This design was run with a modified .lib file in place of the original IHP SG13G2 PDK's. Gate delays, capacitances and power were changed (see the excerpt below), so these are not the results of the original IHP SG13G2. The PDK's .lef, .gds and wire RC files are unchanged.

<file path="src/rtl/alu_exec_stage.sv">
// EX-stage execution unit: decodes the 3-bit ALU control code, computes the
// result and queues it, with its flags, in a 2-entry FIFO toward MEM/branch
// logic. Also counts back-pressure stall cycles (saturating).
module alu_exec_stage #(
    parameter int WIDTH = 32,
    parameter int CNT_W = 16
) (
    input  logic             clk,
    input  logic             rst,
    input  logic             flush,
    input  logic             in_valid,
    output logic             in_ready,
    input  logic [2:0]       ALU_cntr,
    input  logic [WIDTH-1:0] src_a,
    input  logic [WIDTH-1:0] src_b,
    output logic             out_valid,
    input  logic             out_ready,
    output logic [WIDTH-1:0] result,
    output logic             zero,
    output logic             illegal,
    output logic [CNT_W-1:0] stall_cnt
);

    // Queue storage (no reset needed: an entry is only read after being written)
    logic [WIDTH-1:0] res_mem_q  [2];
    logic             zero_mem_q [2];
    logic             ill_mem_q  [2];

    logic             head_q, head_d;
    logic             tail_q, tail_d;
    logic [1:0]       count_q, count_d;
    logic [CNT_W-1:0] stall_q, stall_d;

    // Registered head view so outputs hold their last value once the queue drains
    logic [WIDTH-1:0] result_q, result_d;
    logic             zero_q, zero_d;
    logic             illegal_q, illegal_d;

    logic [WIDTH-1:0] alu_res;
    logic             alu_ill;
    logic             alu_zero;
    logic             push;
    logic             pop;
    logic             wr_en;

    // in_ready depends only on registered occupancy, never on out_ready
    assign in_ready  = (count_q != 2'd2);
    assign out_valid = (count_q != 2'd0);
    assign push      = in_valid & in_ready;
    assign pop       = out_valid & out_ready;
    assign wr_en     = push & ~flush;

    assign result    = result_q;
    assign zero      = zero_q;
    assign illegal   = illegal_q;
    assign stall_cnt = stall_q;

    // ALU datapath; code 7 and any unknown bit fall to the illegal default
    always_comb begin
        alu_res = '0;
        alu_ill = 1'b0;
        case (ALU_cntr)
            3'd0: alu_res = src_a + src_b;
            3'd1: alu_res = src_a - src_b;
            3'd2: alu_res = src_a & src_b;
            3'd3: alu_res = src_a | src_b;
            3'd4: alu_res = {{(WIDTH-1){1'b0}}, ($signed(src_a) < $signed(src_b))};
            3'd5: alu_res = src_a ^ src_b;
            3'd6: alu_res = {{(WIDTH-1){1'b0}}, (src_a < src_b)};
            default: begin
                alu_res = '0;
                alu_ill = 1'b1;
            end
        endcase
    end

    assign alu_zero = (alu_res == '0);

    // Pointer, occupancy, stall counter and head-view next state
    always_comb begin
        head_d    = head_q;
        tail_d    = tail_q;
        count_d   = count_q;
        stall_d   = stall_q;
        result_d  = result_q;
        zero_d    = zero_q;
        illegal_d = illegal_q;

        if (flush) begin
            head_d  = 1'b0;
            tail_d  = 1'b0;
            count_d = 2'd0;
        end else begin
            if (push) tail_d = ~tail_q;
            if (pop)  head_d = ~head_q;
            case ({push, pop})
                2'b10:   count_d = count_q + 2'd1;
                2'b01:   count_d = count_q - 2'd1;
                default: count_d = count_q;
            endcase
        end

        if (!flush && out_valid && !out_ready && (stall_q != {CNT_W{1'b1}}))
            stall_d = stall_q + {{(CNT_W-1){1'b0}}, 1'b1};

        // Next head may be the entry being written this very edge: bypass it
        if (count_d != 2'd0) begin
            if (wr_en && (tail_q == head_d)) begin
                result_d  = alu_res;
                zero_d    = alu_zero;
                illegal_d = alu_ill;
            end else begin
                result_d  = res_mem_q[head_d];
                zero_d    = zero_mem_q[head_d];
                illegal_d = ill_mem_q[head_d];
            end
        end
    end

    // Control and output registers, cleared immediately by rst
    always_ff @(posedge clk or posedge rst) begin
        if (rst) begin
            head_q    <= 1'b0;
            tail_q    <= 1'b0;
            count_q   <= 2'd0;
            stall_q   <= '0;
            result_q  <= '0;
            zero_q    <= 1'b0;
            illegal_q <= 1'b0;
        end else begin
            head_q    <= head_d;
            tail_q    <= tail_d;
            count_q   <= count_d;
            stall_q   <= stall_d;
            result_q  <= result_d;
            zero_q    <= zero_d;
            illegal_q <= illegal_d;
        end
    end

    // One write port per queue slot, selected by the tail pointer
    genvar gi;
    generate
        for (gi = 0; gi < 2; gi++) begin : g_slot
            localparam logic SLOT = 1'(gi);
            // Capture result and flags at push time
            always_ff @(posedge clk) begin
                if (wr_en && (tail_q == SLOT)) begin
                    res_mem_q[gi]  <= alu_res;
                    zero_mem_q[gi] <= alu_zero;
                    ill_mem_q[gi]  <= alu_ill;
                end
            end
        end
    endgenerate

endmodule

</file>
<file path="config.mk">
export PLATFORM = ihp-sg13g2
export DESIGN_NAME = alu_exec_stage
export DESIGN_NICKNAME = d
export VERILOG_FILES = /design/src/rtl/alu_exec_stage.sv
export SDC_FILE = /design/constraint.sdc
export NUM_CORES = 1
export LEC_CHECK = 0
export ABC_AREA = 1
export BUFFER_PORTS_ARGS = -buffer_cell sg13g2_buf_2
export CORE_MARGIN = 18
export CORE_UTILIZATION = 30
export DETAILED_ROUTE_END_ITERATION = 8
export LIB_FILES = /design/modified/sg13g2_stdcell_typ_1p20V_25C.lib
export MAX_ROUTING_LAYER = Metal4
export PLACE_DENSITY = 0.46
export REMOVE_ABC_BUFFERS = 1
export SYNTH_ARGS = -nofsm -noshare
export SYNTH_HDL_FRONTEND = slang
export SYNTH_SLANG_ARGS = --single-unit
</file>
<file path="constraint.sdc">
create_clock -name clk -period 10.1 [get_ports clk]
set_clock_uncertainty 0.1 [all_clocks]
set_input_delay 1.515 -clock clk [delete_from_list [all_inputs] [get_ports clk]]
set_output_delay 1.515 -clock clk [all_outputs]
set_load 0.005 [all_outputs]
</file>
<file path="ihp-sg13g2_excerpts/config.mk">
# From ihp-sg13g2/config.mk (excerpt)
# A value set with ?= is a default, which the design's own settings replace.
export DONT_USE_CELLS += \
sg13g2_lgcp_1 \
sg13g2_sighold \
sg13g2_slgcp_1 \
sg13g2_dfrbp_2
export MIN_ROUTING_LAYER    ?= Metal2
export MAX_ROUTING_LAYER    ?= Metal5
</file>
<file path="ihp-sg13g2_excerpts/tech.lef">
# From ihp-sg13g2/lef/sg13g2_tech.lef (excerpt)
LAYER Metal1
  TYPE ROUTING ;
  DIRECTION HORIZONTAL ;
  PITCH 0.42 ;
  WIDTH 0.16 ;
END Metal1
LAYER Metal2
  TYPE ROUTING ;
  DIRECTION VERTICAL ;
  PITCH 0.48 ;
  WIDTH 0.20 ;
END Metal2
LAYER Metal3
  TYPE ROUTING ;
  DIRECTION HORIZONTAL ;
  PITCH 0.42 ;
  WIDTH 0.20 ;
END Metal3
LAYER Metal4
  TYPE ROUTING ;
  DIRECTION VERTICAL ;
  PITCH 0.48 ;
  WIDTH 0.20 ;
END Metal4
LAYER Metal5
  TYPE ROUTING ;
  DIRECTION HORIZONTAL ;
  PITCH 0.42 ;
  WIDTH 0.20 ;
END Metal5
# From ihp-sg13g2/lef/sg13g2_stdcell.lef (excerpt)
SITE CoreSite
  CLASS CORE ;
  SIZE 0.48 BY 3.78 ;
END CoreSite
</file>
<file path="ihp-sg13g2_excerpts/setRC.tcl">
# From ihp-sg13g2/setRC.tcl (excerpt)
# kohm/um and pF/um, for estimates until the routed wires are extracted.
set_layer_rc -layer Metal2 -resistance 2.53519E-03 -capacitance 1.69121E-04
set_layer_rc -layer Metal3 -resistance 1.54329E-03 -capacitance 1.82832E-04
set_layer_rc -layer Metal4 -resistance 6.31424E-04 -capacitance 1.66454E-04
set_layer_rc -layer Metal5 -resistance 6.84051E-04 -capacitance 8.57431E-05
set_wire_rc -signal -resistance 2.07259E-03 -capacitance 1.73072E-04
set_wire_rc -clock -resistance 2.48603E-03 -capacitance 1.44812E-04
</file>
<file path="ihp-sg13g2_excerpts/modified/cells.lib">
/* modified .lib: these are not the original PDK's values */
/* Excerpt of the modified library that the flow read. It holds, for a selection of cell families,
   the type with the most total area after synthesis of the first run. It also covers part of the
   worst setup path after synthesis of the first run. Some of that path's arcs have their delay
   table, with only the index points near the path's slews and loads. Of an arc's conditions, only
   those that set its delay on the path are kept. The other tables are samples, cut to their first
   index points. Everything else is left out. */
/* /design/modified/sg13g2_stdcell_typ_1p20V_25C.lib (modified) */
library (sg13g2_stdcell_typ_1p20V_25C) {
  delay_model : table_lookup;
  capacitive_load_unit (1,pf);
  leakage_power_unit : "1pW";
  time_unit : "1ns";
  voltage_unit : "1V";
  input_threshold_pct_fall : 50;
  input_threshold_pct_rise : 50;
  nom_voltage : 1.2;
  output_threshold_pct_fall : 50;
  output_threshold_pct_rise : 50;
  slew_lower_threshold_pct_fall : 20;
  slew_lower_threshold_pct_rise : 20;
  slew_upper_threshold_pct_fall : 80;
  slew_upper_threshold_pct_rise : 80;
  power_lut_template (POWER_7x7ds1) {
    variable_1 : input_transition_time;
    variable_2 : total_output_net_capacitance;
  }
  lu_table_template (TIMING_DELAY_7x7ds1) {
    variable_1 : input_net_transition;
    variable_2 : total_output_net_capacitance;
  }
  power_lut_template (passive_POWER_7x1ds1) {
    variable_1 : input_transition_time;
  }
  cell (sg13g2_a21o_1) {
    area : 12.7008;
    cell_leakage_power : 93.3946;
    pin (X) {
      direction : "output";
      function : "((A1*A2)+B1)";
      max_capacitance : 0.3;
      timing () {
        related_pin : "A1";
        timing_sense : positive_unate;
        timing_type : combinational;
        cell_rise (TIMING_DELAY_7x7ds1) {
          index_1 ("0.0186, 0.0966, 0.174");
          index_2 ("0.001, 0.0234");
          values ( \
            "0.101769, 0.19084", \
            "0.14697, 0.236198", \
            "0.179004, 0.269648" \
          );
        }
      }
    }
    pin (A1) {
      direction : "input";
      capacitance : 0.00304369;
    }
    pin (A2) {
      direction : "input";
      capacitance : 0.00314422;
    }
    pin (B1) {
      direction : "input";
      capacitance : 0.00294743;
    }
  }
  cell (sg13g2_and3_1) {
    area : 12.7008;
    cell_leakage_power : 79.1975;
    pin (X) {
      direction : "output";
      function : "(A*B*C)";
      max_capacitance : 0.3;
      timing () {
        related_pin : "A";
        timing_sense : positive_unate;
        timing_type : combinational;
        cell_rise (TIMING_DELAY_7x7ds1) {
          index_1 ("0.0186, 0.0966");
          index_2 ("0.001, 0.0234");
          values ( \
            "0.100688, 0.185369", \
            "0.136304, 0.221556" \
          );
        }
      }
    }
    pin (A) {
      direction : "input";
      capacitance : 0.00218072;
    }
    pin (B) {
      direction : "input";
      capacitance : 0.00216239;
    }
    pin (C) {
      direction : "input";
      capacitance : 0.00216933;
    }
  }
  cell (sg13g2_buf_1) {
    area : 7.2576;
    cell_leakage_power : 81.6346;
    pin (X) {
      direction : "output";
      function : "A";
      max_capacitance : 0.3;
    }
    pin (A) {
      direction : "input";
      capacitance : 0.00187861;
    }
  }
  cell (sg13g2_buf_16) {
    area : 45.36;
    pin (X) {
      direction : "output";
      function : "A";
      max_capacitance : 4.8;
      timing () {
        related_pin : "A";
        timing_sense : positive_unate;
        timing_type : combinational;
        cell_rise (TIMING_DELAY_7x7ds1) {
          index_1 ("0.0186, 0.0966, 0.174");
          index_2 ("0.001, 0.3744, 0.624");
          values ( \
            "0.0486936, 0.11305, 0.151383", \
            "0.0814407, 0.146835, 0.185087", \
            "0.102683, 0.169831, 0.207913" \
          );
        }
      }
    }
    pin (A) {
      direction : "input";
      capacitance : 0.0141514;
    }
  }
  cell (sg13g2_dfrbpq_1) {
    area : 48.9888;
    cell_leakage_power : 377.782;
    pin (Q) {
      direction : "output";
      function : "IQ";
      max_capacitance : 0.3;
      timing () {
        related_pin : "CLK";
        timing_sense : non_unate;
        timing_type : rising_edge;
        cell_rise (TIMING_DELAY_7x7ds1) {
          index_1 ("0.0186, 0.0966, 0.174");
          index_2 ("0.001, 0.0234, 0.039");
          values ( \
            "0.175069, 0.248143, 0.296657", \
            "0.217149, 0.290866, 0.33951", \
            "0.245898, 0.31948, 0.368112" \
          );
        }
      }
    }
    pin (CLK) {
      direction : "input";
      capacitance : 0.00229883;
      internal_power () {
        rise_power (passive_POWER_7x1ds1) {
          index_1 ("0.0186, 0.0966, 0.174");
          values ( \
            "0.013698, 0.013219, 0.0132518" \
          );
        }
      }
    }
    pin (D) {
      direction : "input";
      capacitance : 0.00117828;
    }
    pin (RESET_B) {
      direction : "input";
      capacitance : 0.00422193;
    }
    ff (IQ,IQN) {
      clear : "RESET_B'";
      clocked_on : "CLK";
      next_state : "D";
    }
  }
  cell (sg13g2_inv_1) {
    area : 5.4432;
    cell_leakage_power : 35.2818;
    pin (Y) {
      direction : "output";
      function : "!(A)";
      max_capacitance : 0.3;
      timing () {
        related_pin : "A";
        timing_sense : negative_unate;
        timing_type : combinational;
        cell_rise (TIMING_DELAY_7x7ds1) {
          index_1 ("0.0186, 0.0966");
          index_2 ("0.001, 0.0234, 0.039");
          values ( \
            "0.0172743, 0.0713134, 0.107635", \
            "0.0334601, 0.106998, 0.144767" \
          );
        }
      }
    }
    pin (A) {
      direction : "input";
      capacitance : 0.00295347;
    }
  }
  cell (sg13g2_mux2_1) {
    area : 18.144;
    cell_leakage_power : 150.267;
    pin (X) {
      direction : "output";
      function : "(!S*A0)+(S*A1)";
      max_capacitance : 0.3;
      timing () {
        related_pin : "A0";
        timing_sense : positive_unate;
        timing_type : combinational;
        cell_rise (TIMING_DELAY_7x7ds1) {
          index_1 ("0.0186, 0.0966");
          index_2 ("0.001, 0.0234");
          values ( \
            "0.0738744, 0.139909", \
            "0.107082, 0.173428" \
          );
        }
      }
    }
    pin (A0) {
      direction : "input";
      capacitance : 0.00314202;
    }
    pin (A1) {
      direction : "input";
      capacitance : 0.00325961;
    }
    pin (S) {
      direction : "input";
      capacitance : 0.00570685;
    }
  }
  cell (sg13g2_nand2_1) {
    area : 7.2576;
    cell_leakage_power : 62.5591;
    pin (Y) {
      direction : "output";
      function : "!(A*B)";
      max_capacitance : 0.3;
      timing () {
        related_pin : "A";
        timing_sense : negative_unate;
        timing_type : combinational;
        cell_rise (TIMING_DELAY_7x7ds1) {
          index_1 ("0.0186, 0.0966");
          index_2 ("0.001, 0.0234");
          values ( \
            "0.0249898, 0.0955463", \
            "0.0480762, 0.142464" \
          );
        }
      }
      internal_power () {
        related_pin : "B";
        rise_power (POWER_7x7ds1) {
          index_1 ("0.0186, 0.0966, 0.174");
          index_2 ("0.001, 0.0234");
          values ( \
            "0.00205242, 0.00220766", \
            "0.00189191, 0.00206443", \
            "0.00201432, 0.00199954" \
          );
        }
      }
    }
    pin (A) {
      direction : "input";
      capacitance : 0.00337654;
    }
    pin (B) {
      direction : "input";
      capacitance : 0.0034844;
    }
  }
  cell (sg13g2_nand2b_2) {
    area : 14.5152;
    pin (Y) {
      direction : "output";
      function : "!(!A_N*B)";
      max_capacitance : 0.6;
      timing () {
        related_pin : "B";
        timing_sense : negative_unate;
        timing_type : combinational;
        cell_rise (TIMING_DELAY_7x7ds1) {
          index_1 ("0.0186, 0.0966");
          index_2 ("0.001, 0.0468");
          values ( \
            "0.0222679, 0.0951606", \
            "0.0425329, 0.142155" \
          );
        }
      }
    }
    pin (A_N) {
      direction : "input";
      capacitance : 0.00257363;
    }
    pin (B) {
      direction : "input";
      capacitance : 0.00657032;
    }
  }
  cell (sg13g2_nor2_1) {
    area : 7.2576;
    cell_leakage_power : 63.0219;
    pin (Y) {
      direction : "output";
      function : "!(A+B)";
      max_capacitance : 0.3;
    }
    pin (A) {
      direction : "input";
      capacitance : 0.00297987;
    }
    pin (B) {
      direction : "input";
      capacitance : 0.00286068;
    }
  }
  cell (sg13g2_nor2_2) {
    area : 10.8864;
    pin (Y) {
      direction : "output";
      function : "!(A+B)";
      max_capacitance : 0.3;
      timing () {
        related_pin : "A";
        timing_sense : negative_unate;
        timing_type : combinational;
        cell_rise (TIMING_DELAY_7x7ds1) {
          index_1 ("0.0186, 0.0966");
          index_2 ("0.001, 0.0234");
          values ( \
            "0.0527888, 0.142312", \
            "0.0840557, 0.183443" \
          );
        }
      }
    }
    pin (A) {
      direction : "input";
      capacitance : 0.00568725;
    }
    pin (B) {
      direction : "input";
      capacitance : 0.00549223;
    }
  }
  cell (sg13g2_o21ai_1) {
    area : 9.072;
    cell_leakage_power : 64.5864;
    pin (Y) {
      direction : "output";
      function : "!((A1+A2)*B1)";
      max_capacitance : 0.3;
      timing () {
        related_pin : "A1";
        timing_sense : negative_unate;
        timing_type : combinational;
        cell_rise (TIMING_DELAY_7x7ds1) {
          index_1 ("0.0186, 0.0966, 0.174");
          index_2 ("0.001, 0.0234");
          values ( \
            "0.0795414, 0.266116", \
            "0.113464, 0.304678", \
            "0.135522, 0.33768" \
          );
        }
      }
      internal_power () {
        related_pin : "B1";
        rise_power (POWER_7x7ds1) {
          index_1 ("0.0186, 0.0966, 0.174");
          index_2 ("0.001, 0.0234");
          values ( \
            "0.00169162, 0.0022046", \
            "0.00153842, 0.00196884", \
            "0.00168653, 0.00182435" \
          );
        }
      }
    }
    pin (A1) {
      direction : "input";
      capacitance : 0.00374242;
    }
    pin (A2) {
      direction : "input";
      capacitance : 0.00370807;
    }
    pin (B1) {
      direction : "input";
      capacitance : 0.00356269;
    }
  }
  cell (sg13g2_or2_1) {
    area : 9.072;
    cell_leakage_power : 52.8517;
    pin (X) {
      direction : "output";
      function : "(A+B)";
      max_capacitance : 0.3;
      timing () {
        related_pin : "A";
        timing_sense : positive_unate;
        timing_type : combinational;
        cell_fall (TIMING_DELAY_7x7ds1) {
          index_1 ("0.0186, 0.0966");
          index_2 ("0.001, 0.0234");
          values ( \
            "0.0667644, 0.113311", \
            "0.0879034, 0.135042" \
          );
        }
      }
    }
    pin (A) {
      direction : "input";
      capacitance : 0.00283906;
    }
    pin (B) {
      direction : "input";
      capacitance : 0.00264169;
    }
  }
  cell (sg13g2_or3_1) {
    area : 12.7008;
    pin (X) {
      direction : "output";
      function : "(A+B+C)";
      max_capacitance : 0.3;
      timing () {
        related_pin : "C";
        timing_sense : positive_unate;
        timing_type : combinational;
        cell_fall (TIMING_DELAY_7x7ds1) {
          index_1 ("0.0186, 0.0966");
          index_2 ("0.001, 0.0234");
          values ( \
            "0.0811008, 0.134899", \
            "0.10174, 0.156007" \
          );
        }
      }
    }
    pin (A) {
      direction : "input";
      capacitance : 0.00298336;
    }
    pin (B) {
      direction : "input";
      capacitance : 0.00290677;
    }
    pin (C) {
      direction : "input";
      capacitance : 0.00276354;
    }
  }
  cell (sg13g2_tiehi) {
    area : 7.2576;
    cell_leakage_power : 42.3883;
    pin (L_HI) {
      direction : "output";
      function : "1";
    }
  }
  cell (sg13g2_xnor2_1) {
    area : 14.5152;
    cell_leakage_power : 148.023;
    pin (Y) {
      direction : "output";
      function : "!(A^B)";
      max_capacitance : 0.3;
    }
    pin (A) {
      direction : "input";
      capacitance : 0.00477852;
    }
    pin (B) {
      direction : "input";
      capacitance : 0.00432506;
    }
  }
  cell (sg13g2_xor2_1) {
    area : 14.5152;
    pin (X) {
      direction : "output";
      function : "(A^B)";
      max_capacitance : 0.3;
      timing () {
        related_pin : "B";
        timing_sense : positive_unate;
        timing_type : combinational;
        when : "!A";
        cell_rise (TIMING_DELAY_7x7ds1) {
          index_1 ("0.0186, 0.0966");
          index_2 ("0.001, 0.0234");
          values ( \
            "0.0748588, 0.203347", \
            "0.106176, 0.236836" \
          );
        }
      }
    }
    pin (A) {
      direction : "input";
      capacitance : 0.00488348;
    }
    pin (B) {
      direction : "input";
      capacitance : 0.00436527;
    }
  }
}
</file>
# results with the modified .lib
Use of the excerpt's cells after synthesis of the first run
{ "synth_cells_by_type": {"columns": ["lib_cell", "n", "total_area_um2"], "rows": [
  ["dfrbpq_1", 122, 5976.6],
  ["nand2_1", 306, 2220.8],
  ["o21ai_1", 233, 2113.8],
  ["inv_1", 264, 1437.0],
  ["nor2_1", 75, 544.3],
  ["xnor2_1", 31, 450.0],
  ["a21o_1", 33, 419.1],
  ["buf_1", 44, 319.3],
  ["mux2_1", 8, 145.2],
  ["buf_16", 2, 90.7],
  ["nand2b_2", 6, 87.1],
  ["or2_1", 8, 72.6],
  ["or3_1", 3, 38.1],
  ["nor2_2", 3, 32.7],
  ["xor2_1", 2, 29.0],
  ["and3_1", 2, 25.4],
  ["tiehi", 1, 7.3],
  ["types not in the excerpt (18)", 287, 2893.8],
  ["total", 1430, 16902.8]
]} }

Cell delays on the worst setup path before layout of the first run
Ideal clock, no wire load.
{ "synth_launch": {"path_kind": "input to register", "input_arrival_ns": 1.5150} }
{ "synth_arcs": {"columns": ["lib_cell", "arc", "edge_in_out", "input_slew_ns", "fanout", "load_pF", "arc_delay_ns"], "rows": [
  ["buf_16", "A -> X", "rise -> rise", 0.0000, 5, 0.0200, 0.0442],
  ["xor2_1", "B -> X", "rise -> rise", 0.0158, 3, 0.0142, 0.1493],
  ["nand2_2", "A -> Y", "rise -> fall", 0.1440, 4, 0.0119, 0.0971],
  ["nand3_1", "A -> Y", "fall -> rise", 0.0743, 2, 0.0068, 0.0690],
  ["nand3_1", "A -> Y", "rise -> fall", 0.0658, 2, 0.0098, 0.1269],
  ["nand2_2", "A -> Y", "fall -> rise", 0.1200, 2, 0.0100, 0.0670],
  ["nand2_2", "A -> Y", "rise -> fall", 0.0538, 2, 0.0098, 0.0641],
  ["nand2b_2", "B -> Y", "fall -> rise", 0.0694, 2, 0.0068, 0.0470],
  ["nand3_1", "A -> Y", "rise -> fall", 0.0372, 1, 0.0064, 0.0921],
  ["nand2_2", "A -> Y", "fall -> rise", 0.0886, 4, 0.0170, 0.0746],
  ["nand2_2", "A -> Y", "rise -> fall", 0.0620, 2, 0.0098, 0.0669],
  ["nand2_2", "A -> Y", "fall -> rise", 0.0552, 1, 0.0066, 0.0426],
  ["[15 not listed]", null, null, null, null, null, null],
  ["nor2_1", "B -> Y", "rise -> fall", 0.0611, 1, 0.0057, 0.0634],
  ["nor2_2", "A -> Y", "fall -> rise", 0.0539, 4, 0.0145, 0.1236],
  ["nand2_1", "B -> Y", "rise -> fall", 0.1093, 1, 0.0026, 0.0766],
  ["or2_1", "B -> X", "fall -> fall", 0.0496, 1, 0.0026, 0.0744],
  ["or2_1", "B -> X", "fall -> fall", 0.0197, 1, 0.0028, 0.0661],
  ["or2_1", "A -> X", "fall -> fall", 0.0214, 1, 0.0026, 0.0710],
  ["or3_1", "C -> X", "fall -> fall", 0.0201, 1, 0.0057, 0.0929],
  ["nor2_2", "A -> Y", "fall -> rise", 0.0306, 1, 0.0066, 0.0806],
  ["nand2_2", "A -> Y", "rise -> fall", 0.0632, 3, 0.0134, 0.0773],
  ["nand2_2", "A -> Y", "fall -> rise", 0.0645, 1, 0.0066, 0.0454],
  ["nand2_2", "A -> Y", "rise -> fall", 0.0359, 1, 0.0033, 0.0415],
  ["nand2_1", "A -> Y", "fall -> rise", 0.0288, 1, 0.0012, 0.0286]
]} }
{ "synth_path_end": {"arrival_time_ns": 4.5219, "required_time_ns": 9.8687, "path_slack_ns": 5.3468} }

# results with the modified .lib
==> results of run 1 <==
[cells in the final DEF, fill, tap and decap left out, drive strengths merged, types with 9 or more instances in the layout]
cell / n
nand4: 12
buf: 252
nand3: 108
dfrbpq: 122
xnor2: 31
nand2b: 57
nand2: 367
inv: 267
a21o: 33
nor2: 78
or2: 9
tiehi: 68
o21ai: 233
[cell families after synthesis]
group,Yosys count,synth area share (%)
muxes,8,0.8587
and+or+nand+nor,660,32.68
AOI/OAI and AO/OA,286,16.39
buffers and inverters,320,11.84
other,1,0.04294
DFF,122,35.36
xor gates and xnor gates,33,2.834
[through the flow]
step,area (µm²),worst slack (ns),instances
floorplan,16850,4.230,1444
global placement,18500,4.569,1641
detailed placement,18500,4.582,1641
CTS,20060,4.891,1696
finish,20060,4.897,1696
global route,20060,4.440,1696
[where the power goes]
group | total [W] | internal [W] | switching [W]
clock | 0.000844 | 0.000670 | 0.000173
sequential | 0.00103 | 0.00100 | 0.0000320
combinational | 0.000339 | 0.000147 | 0.000192
total | 0.00222 | 0.00182 | 0.000397
[final cells by class]
cell class	instances	area (µm²)	share of cell area, %
clock buffers	55	1559	7.769
flip-flops and latches	122	5977	29.79
repair buffers	197	1653	8.239
multi-input cells	987	8918	44.45
tie cells	68	493.5	2.460
inverters	267	1462	7.290
[path summary, 6_finish.rpt]
path                                            endpoint                      from  cells past startpoint
worst max-delay path                    zero$_DFFE_PP0P_                  src_b[1]                     39
worst min register to register  stall_cnt[3]$_DFFE_PP0P_  stall_cnt[3]$_DFFE_PP0P_                      1
worst max register to register    result[14]$_DFFE_PP0P_      count_q[1]$_DFF_PP0_                     15
worst min-delay path            stall_cnt[3]$_DFFE_PP0P_  stall_cnt[3]$_DFFE_PP0P_                      1
min in group asynchronous         result[10]$_DFFE_PP0P_                       rst                      2
max in group asynchronous         result[30]$_DFFE_PP0P_                       rst                      6
[metal layers]
layer | wire length (µm) | GRT usage [%] | part of all wire [%] | up-vias
Metal1 | - | - | - | 5074
Metal2 | 19750 | 15.99 | 48 | 4129
Metal3 | 20530 | 13.27 | 50 | 99
Metal4 | 744 | 0.02872 | 1.8 | 0
Metal5 | 0 | - | 0 | -
[sequential cells by signal (all words and copies together), names as in the netlist]
register and count:
count_q 2, tail_q 1, zero 1, res_mem_q 64
result 32, ill_mem_q 2, illegal 1, zero_mem_q 2
head_q 1, stall_cnt 16
==> results, run 1 <==
- The maximum number of pins on one net before global-route repair is 17.
- The floorplan step defined a die boundary enclosing 74730 µm².
- After clock tree synthesis, the clock-pin slew on the worst setup and hold paths is ~0.020 ns.
- The routed layout has 9302 vias.
- The die extent in x is 273.4 µm.
- The HPWL reported at the end of detailed placement is ~33 mm.
- The count of input and output buffers is approximately 120.
- The kind of cell with the highest combined delay along the critical path is simple AND/OR/NAND/NOR gates.
- The class of the worst hold path is reg -> reg.
- The chip height is 273.4 µm.
- The floorplan step defined a core boundary enclosing between 50000 and 60000 µm².
- The clock network latency to the later pin of the worst-skew pair is roughly 0.30 ns.
- The final reports fail on max-fanout violations.
- The final-report max-slew violation count came to 0.
- The final period utilization is 51.51%.
- The final worst hold slack is roughly 0.21 ns.
- Power spread over the standard cell area amounts to around 110 nW/µm².
- The endpoint type of the worst setup path is a flip-flop.
- The number of buffers inserted to repair setup after CTS is 0.
- Buffers inserted to repair hold after CTS numbered 0.
- For this configuration, the core starts out at a cell density of 30.42%.
- The number of antenna violations at the first check in global routing is 0.
- The register-to-register setup slack is ~7.6 ns.
- The top flip-flop cell by instance count after synthesis is dfrbpq_1.
- Data on the critical path is required at its endpoint by ~10 ns.
- Static timing analysis puts the maximum clock frequency at approximately 190 MHz.
- Setup total negative slack on the finished layout was measured at 0 ns.
- The number of nets in the layout is between 1500 and 2000.
- Data on the critical path arrives at its endpoint at 5.26 ns.
- Once layout is complete, the utilization of the core stands at between 30% and 40%.
- The cell row count is 62.
- The analysis attributes to cell leakage a power of approximately 1700 nW.
- The cell count after synthesis is 1430.
- The total power of the final layout is around 0.0022 W.
- The run finished, with violations left.
- The clock passes through at most 3 buffers.
- The classification of the worst setup path is in -> reg.
- The number of global-route vias before repair is ~9500.
- The average cell area after synthesis is 11.82 µm².
- The flip-flop and latch count after synthesis is about 120.
- Compared with the post-synthesis result, the final layout area differs by 18.69%.
- The startpoint type of the worst setup path is an input port.
- Pin placement for this block handled 124 I/O pins.
- The routed wire length per instance is 24.19 µm.
- The headroom to the max-slew limit is approximately two thirds.
- The via count normalized by instance count is 5.485.
- The first TritonRoute pass finished after 4 iterations.
- Of all cell types, the one taking the most synthesized area is dfrbpq_1.
- The global-route usage over all layers is 10.03%.
- The H-tree was split into 5 levels.
- The number of max-cap violations is 0.
- In the post-synthesis netlist, the cell with the most instances is nand2_1.
- The residual overflow from global routing is 0.
- The clock period minus worst slack is ~5.2 ns.
- The placer congestion estimate is roughly 0.62.
- The root buffer cell is buf_8.
- After synthesis, the netlist uses 35 different library cells.
- 0 antenna diodes ended up in the layout.
- For this run, design rule violations remaining after detail routing come to 0.
- The register area share after synthesis is 35.36%.
- The max-fanout violation count is 1.
- The number of buffers and inverters on the critical path is 1.
- The CTS sink count is 122.
- Setup repair after global routing left no endpoint under its margin.
- On the worst path, the slowest cell contributes a delay of roughly 0.29 ns.
- The area share of the largest cell type after synthesis is 35.36%.
- For this run, the number of Yosys warnings is 1.
- The wire length of the first global-routing pass is slightly above 60 mm.
- The final setup violation count is 0.
- Tap insertion was completed with 0 tapcells.
- The cell occurring most often along the worst timing path is nand2_2.
- The final layout contains routed wiring with a total length of 41.02 mm.
- Yosys attributes the largest share of cell area to dfrbpq_1 (35%), nand2_1 (13%), o21ai_1 (13%).
- The hold violation total from the final report is 0.
- Fill cells in the final layout number 3848.
- TritonCTS built the clock tree.
- Buffers inserted during clock tree synthesis total 49.
- The first-iteration detailed-routing DRC count is 425.
- For this design, the slowest cell found on the critical path is nand3_1.
- In this run the worst path has a maximum fanout of 5.
- Once detail routing completed, the nets flagged for antenna violations numbered 0.
- Ranked by instance count, the synthesized netlist is headed by nand2_1 (306), inv_1 (264), o21ai_1 (233).
- The largest vdd supply drop is 0.003692 V.
- The post-CTS resize count is 0.
- The fraction of layout instances using a drive strength above 1 is roughly 15%.
- The cell area that synthesis handed to floorplanning was 16900 µm².
- The actual slew at the worst max-slew pin is 0.8129 ns.
No activity file was read; power rests on OpenSTA's default activity.
==> run 2, diff against run 1 <==
==> constraint.sdc (replaced) <==
create_clock -name clk -period 4.85 [get_ports clk]
set_clock_uncertainty 0.1 [all_clocks]
set_input_delay 0.7275 -clock clk [delete_from_list [all_inputs] [get_ports clk]]
set_output_delay 0.7275 -clock clk [all_outputs]
set_load 0.005 [all_outputs]
# results with the modified .lib
==> results, run 2 (synthesis results as in run 1) <==
- The count of fill cells added during filler insertion is between 3000 and 4000.
- The classification of the worst setup path is in -> reg.
- STA classifies the critical path endpoint as a flip-flop.
- The endpoint required time on the critical path is 4.90 ns.
- After detailed routing, the number of remaining DRC violations is 0.
- The placer congestion estimate is between 0.6 and 0.7.
- Leaving out fill and tap cells, the most frequent cells in the layout are nand2_1 (306), inv_1 (264), o21ai_1 (233), buf_2 (129), dfrbpq_1 (122).
- The root buffer cell is buf_8.
- For this run, the top clock speed supported by timing is between 200 and 250 MHz.
- The number of antenna violations at the first check in global routing is 0.
- The residual overflow from global routing is 0.
- The vias after detailed routing is 9320.
- In this design, the stage delay of the slowest critical-path cell is ~0.27 ns.
- After layout, the worst path uses about 91% of the clock period.
- Once detail routing completed, the nets flagged for antenna violations numbered 0.
- The routed wire length per instance is between 20 and 25 µm.
- The post-CTS resize count is 0.
- The number of max-cap violations is 0.
- Counting flops per register, the top entry is res_mem_q.
- Setup repair after global routing left no endpoint under its margin.
- The headroom to the max-slew limit is slightly below 80%.
- For the worst-skew pair, the clock arrives at the later sink with an insertion delay of roughly 0.29 ns.
- Clock tree synthesis found a total of 122 sinks.
- The cell row count is between 60 and 70.
- The number of buffers inserted to repair setup after CTS is 0.
- The startpoint type of the worst setup path is an input port.
- The number of top-level design ports is 124.
- The HPWL reported at the end of detailed placement is around 33 mm.
- In this run the vertical extent of the chip is between 200 and 300 µm.
- The checks that failed: max-fanout violations.
- The run finished, with violations left.
- The data arrival time of the critical path is 4.45 ns.
- The number of global-route vias before repair was roughly 9600.
- The detailed-router iteration count before antenna repair is 4.
- The count of placed standard cells in the final layout, fillers left out is 1708.
- The final setup violation count is 0.
- Counting along the longest clock path gives a buffer depth of 3.
- In this run, the number of DRC markers left after iteration 0 of detailed routing was 344.
- The register with the most flip-flops in the layout has 64 of them.
- The slowest cell on the critical path is nand3_1.
- The largest fanout on the critical path is 5.
- By instance count, the cell type seen most on the critical path is nand2_2.
- Tap insertion was completed with 0 tapcells.
- The starting density of the core is between 30% and 40%.
- The via count normalized by instance count is 5.457.
- The power density of the placed cells is about 230 nW/µm².
- The maximum number of pins on one net before global-route repair is 17.
- The repair_antennas step left the layout with diodes totalling 0.
- The die covers around 75000 µm².
- The total length of routed wires is 40.36 mm.
- Clock-pin slew was measured on the worst setup and hold paths at around 0.020 ns.
- The hold violation total from the final report is 0.
- Measured along the x axis, the die boundary spans between 200 and 300 µm.
- The tightest min-delay check is of the reg -> reg type.
- Hold repair after CTS inserted 0 buffers.
- After the last flow step, the layout net total stands at roughly 1800.
- The clock buffer count from CTS is 49.
- The largest vdd supply drop is between 0.004 and 0.005 V.
- The clock period could shrink to 4.396 ns.
- The tightest hold path in the finished design has a slack of between 0.2 and 0.25 ns.
- The fraction of layout instances using a drive strength above 1 is 14.81%.
- The max-fanout violation count is 1.
- The region available for standard cell placement spans 55570 µm².
- The final-report max-slew violation count was 0.
- The static leakage power is 1660 nW.
- Relative to the synthesized area, the layout overhead comes to 19.20%.
- The wire length of the first global-routing pass is around 62 mm.
- The count of H-tree levels built during CTS is 5.
- The number of placed instances, taps included, is 1653.
- The total power of the final layout is 0.004610 W.
- The count of buffers added on input and output ports is about 120.
- For the pin with the worst max-slew slack, the measured transition is 0.5670 ns.
- In the final layout, the multi-input gates occupy around 8900 µm².
- The most frequent standard cell in the layout excluding fill and tap cells is nand2_1.
- The TritonCTS clock tree is done.
- Summing all flip-flop and latch instances after layout gives 5977 µm².
- The global-route usage over all layers is 9.813%.
-- run 2: stage by stage --
stage / setup slack [ns] / util (%) / area, µm² / TNS [ns]
5_1_grt: 0.0009646 / 36.26 / 20150 / 0
2_1_floorplan: -0.2321 / - / 16850 / -1.926
3_3_place_gp: 0.1516 / 33.45 / 18590 / 0
3_5_place_dp: 0.1149 / 33.45 / 18590 / 0
6_report: 0.4538 / 36.26 / 20150 / 0
4_1_cts: 0.4291 / 36.26 / 20150 / 0
-- run 2: critical path: cells and delay by family --
| family | cells | cell delay, ns |
|---|---|---|
| xor+xnor | 1 | 0.18 |
| buf+inv | 1 | 0.07 |
| simple gates | 37 | 3.46 |
-- run 2: final timing paths --
check                                    startpoint                        end  slack (ns)  cells past startpoint
min in group asynchronous                       rst   stall_cnt[5]$_DFFE_PP0P_        0.69                      2
min                        stall_cnt[3]$_DFFE_PP0P_   stall_cnt[3]$_DFFE_PP0P_        0.21                      1
max                                        src_b[1]           zero$_DFFE_PP0P_        0.45                     39
min reg2reg                stall_cnt[3]$_DFFE_PP0P_   stall_cnt[3]$_DFFE_PP0P_        0.21                      1
max in group asynchronous                       rst     result[30]$_DFFE_PP0P_        3.33                      5
max reg2reg                stall_cnt[0]$_DFFE_PP0P_  stall_cnt[10]$_DFFE_PP0P_        2.38                     23
-- run 2: where the power goes --
group          internal (W)  switching [W]
Sequential          0.00208      0.0000662
Combinational      0.000310       0.000398
Clock               0.00139       0.000358
-- run 2: per-layer routing --
| layer | wire (µm) | global-route usage (%) |
|---|---|---|
| Metal4 | 711 | 0 |
| Metal3 | 20310 | 13.01 |
| Metal2 | 19340 | 15.62 |
| Metal5 | 0 | - |
-- run 2: layout make-up --
type	instances	area share, %
tie cells	68	2.449
multi-input cells	987	44.26
flip-flops and latches	122	29.66
inverters	267	7.258
repair buffers	209	8.636
clock buffers	55	7.735
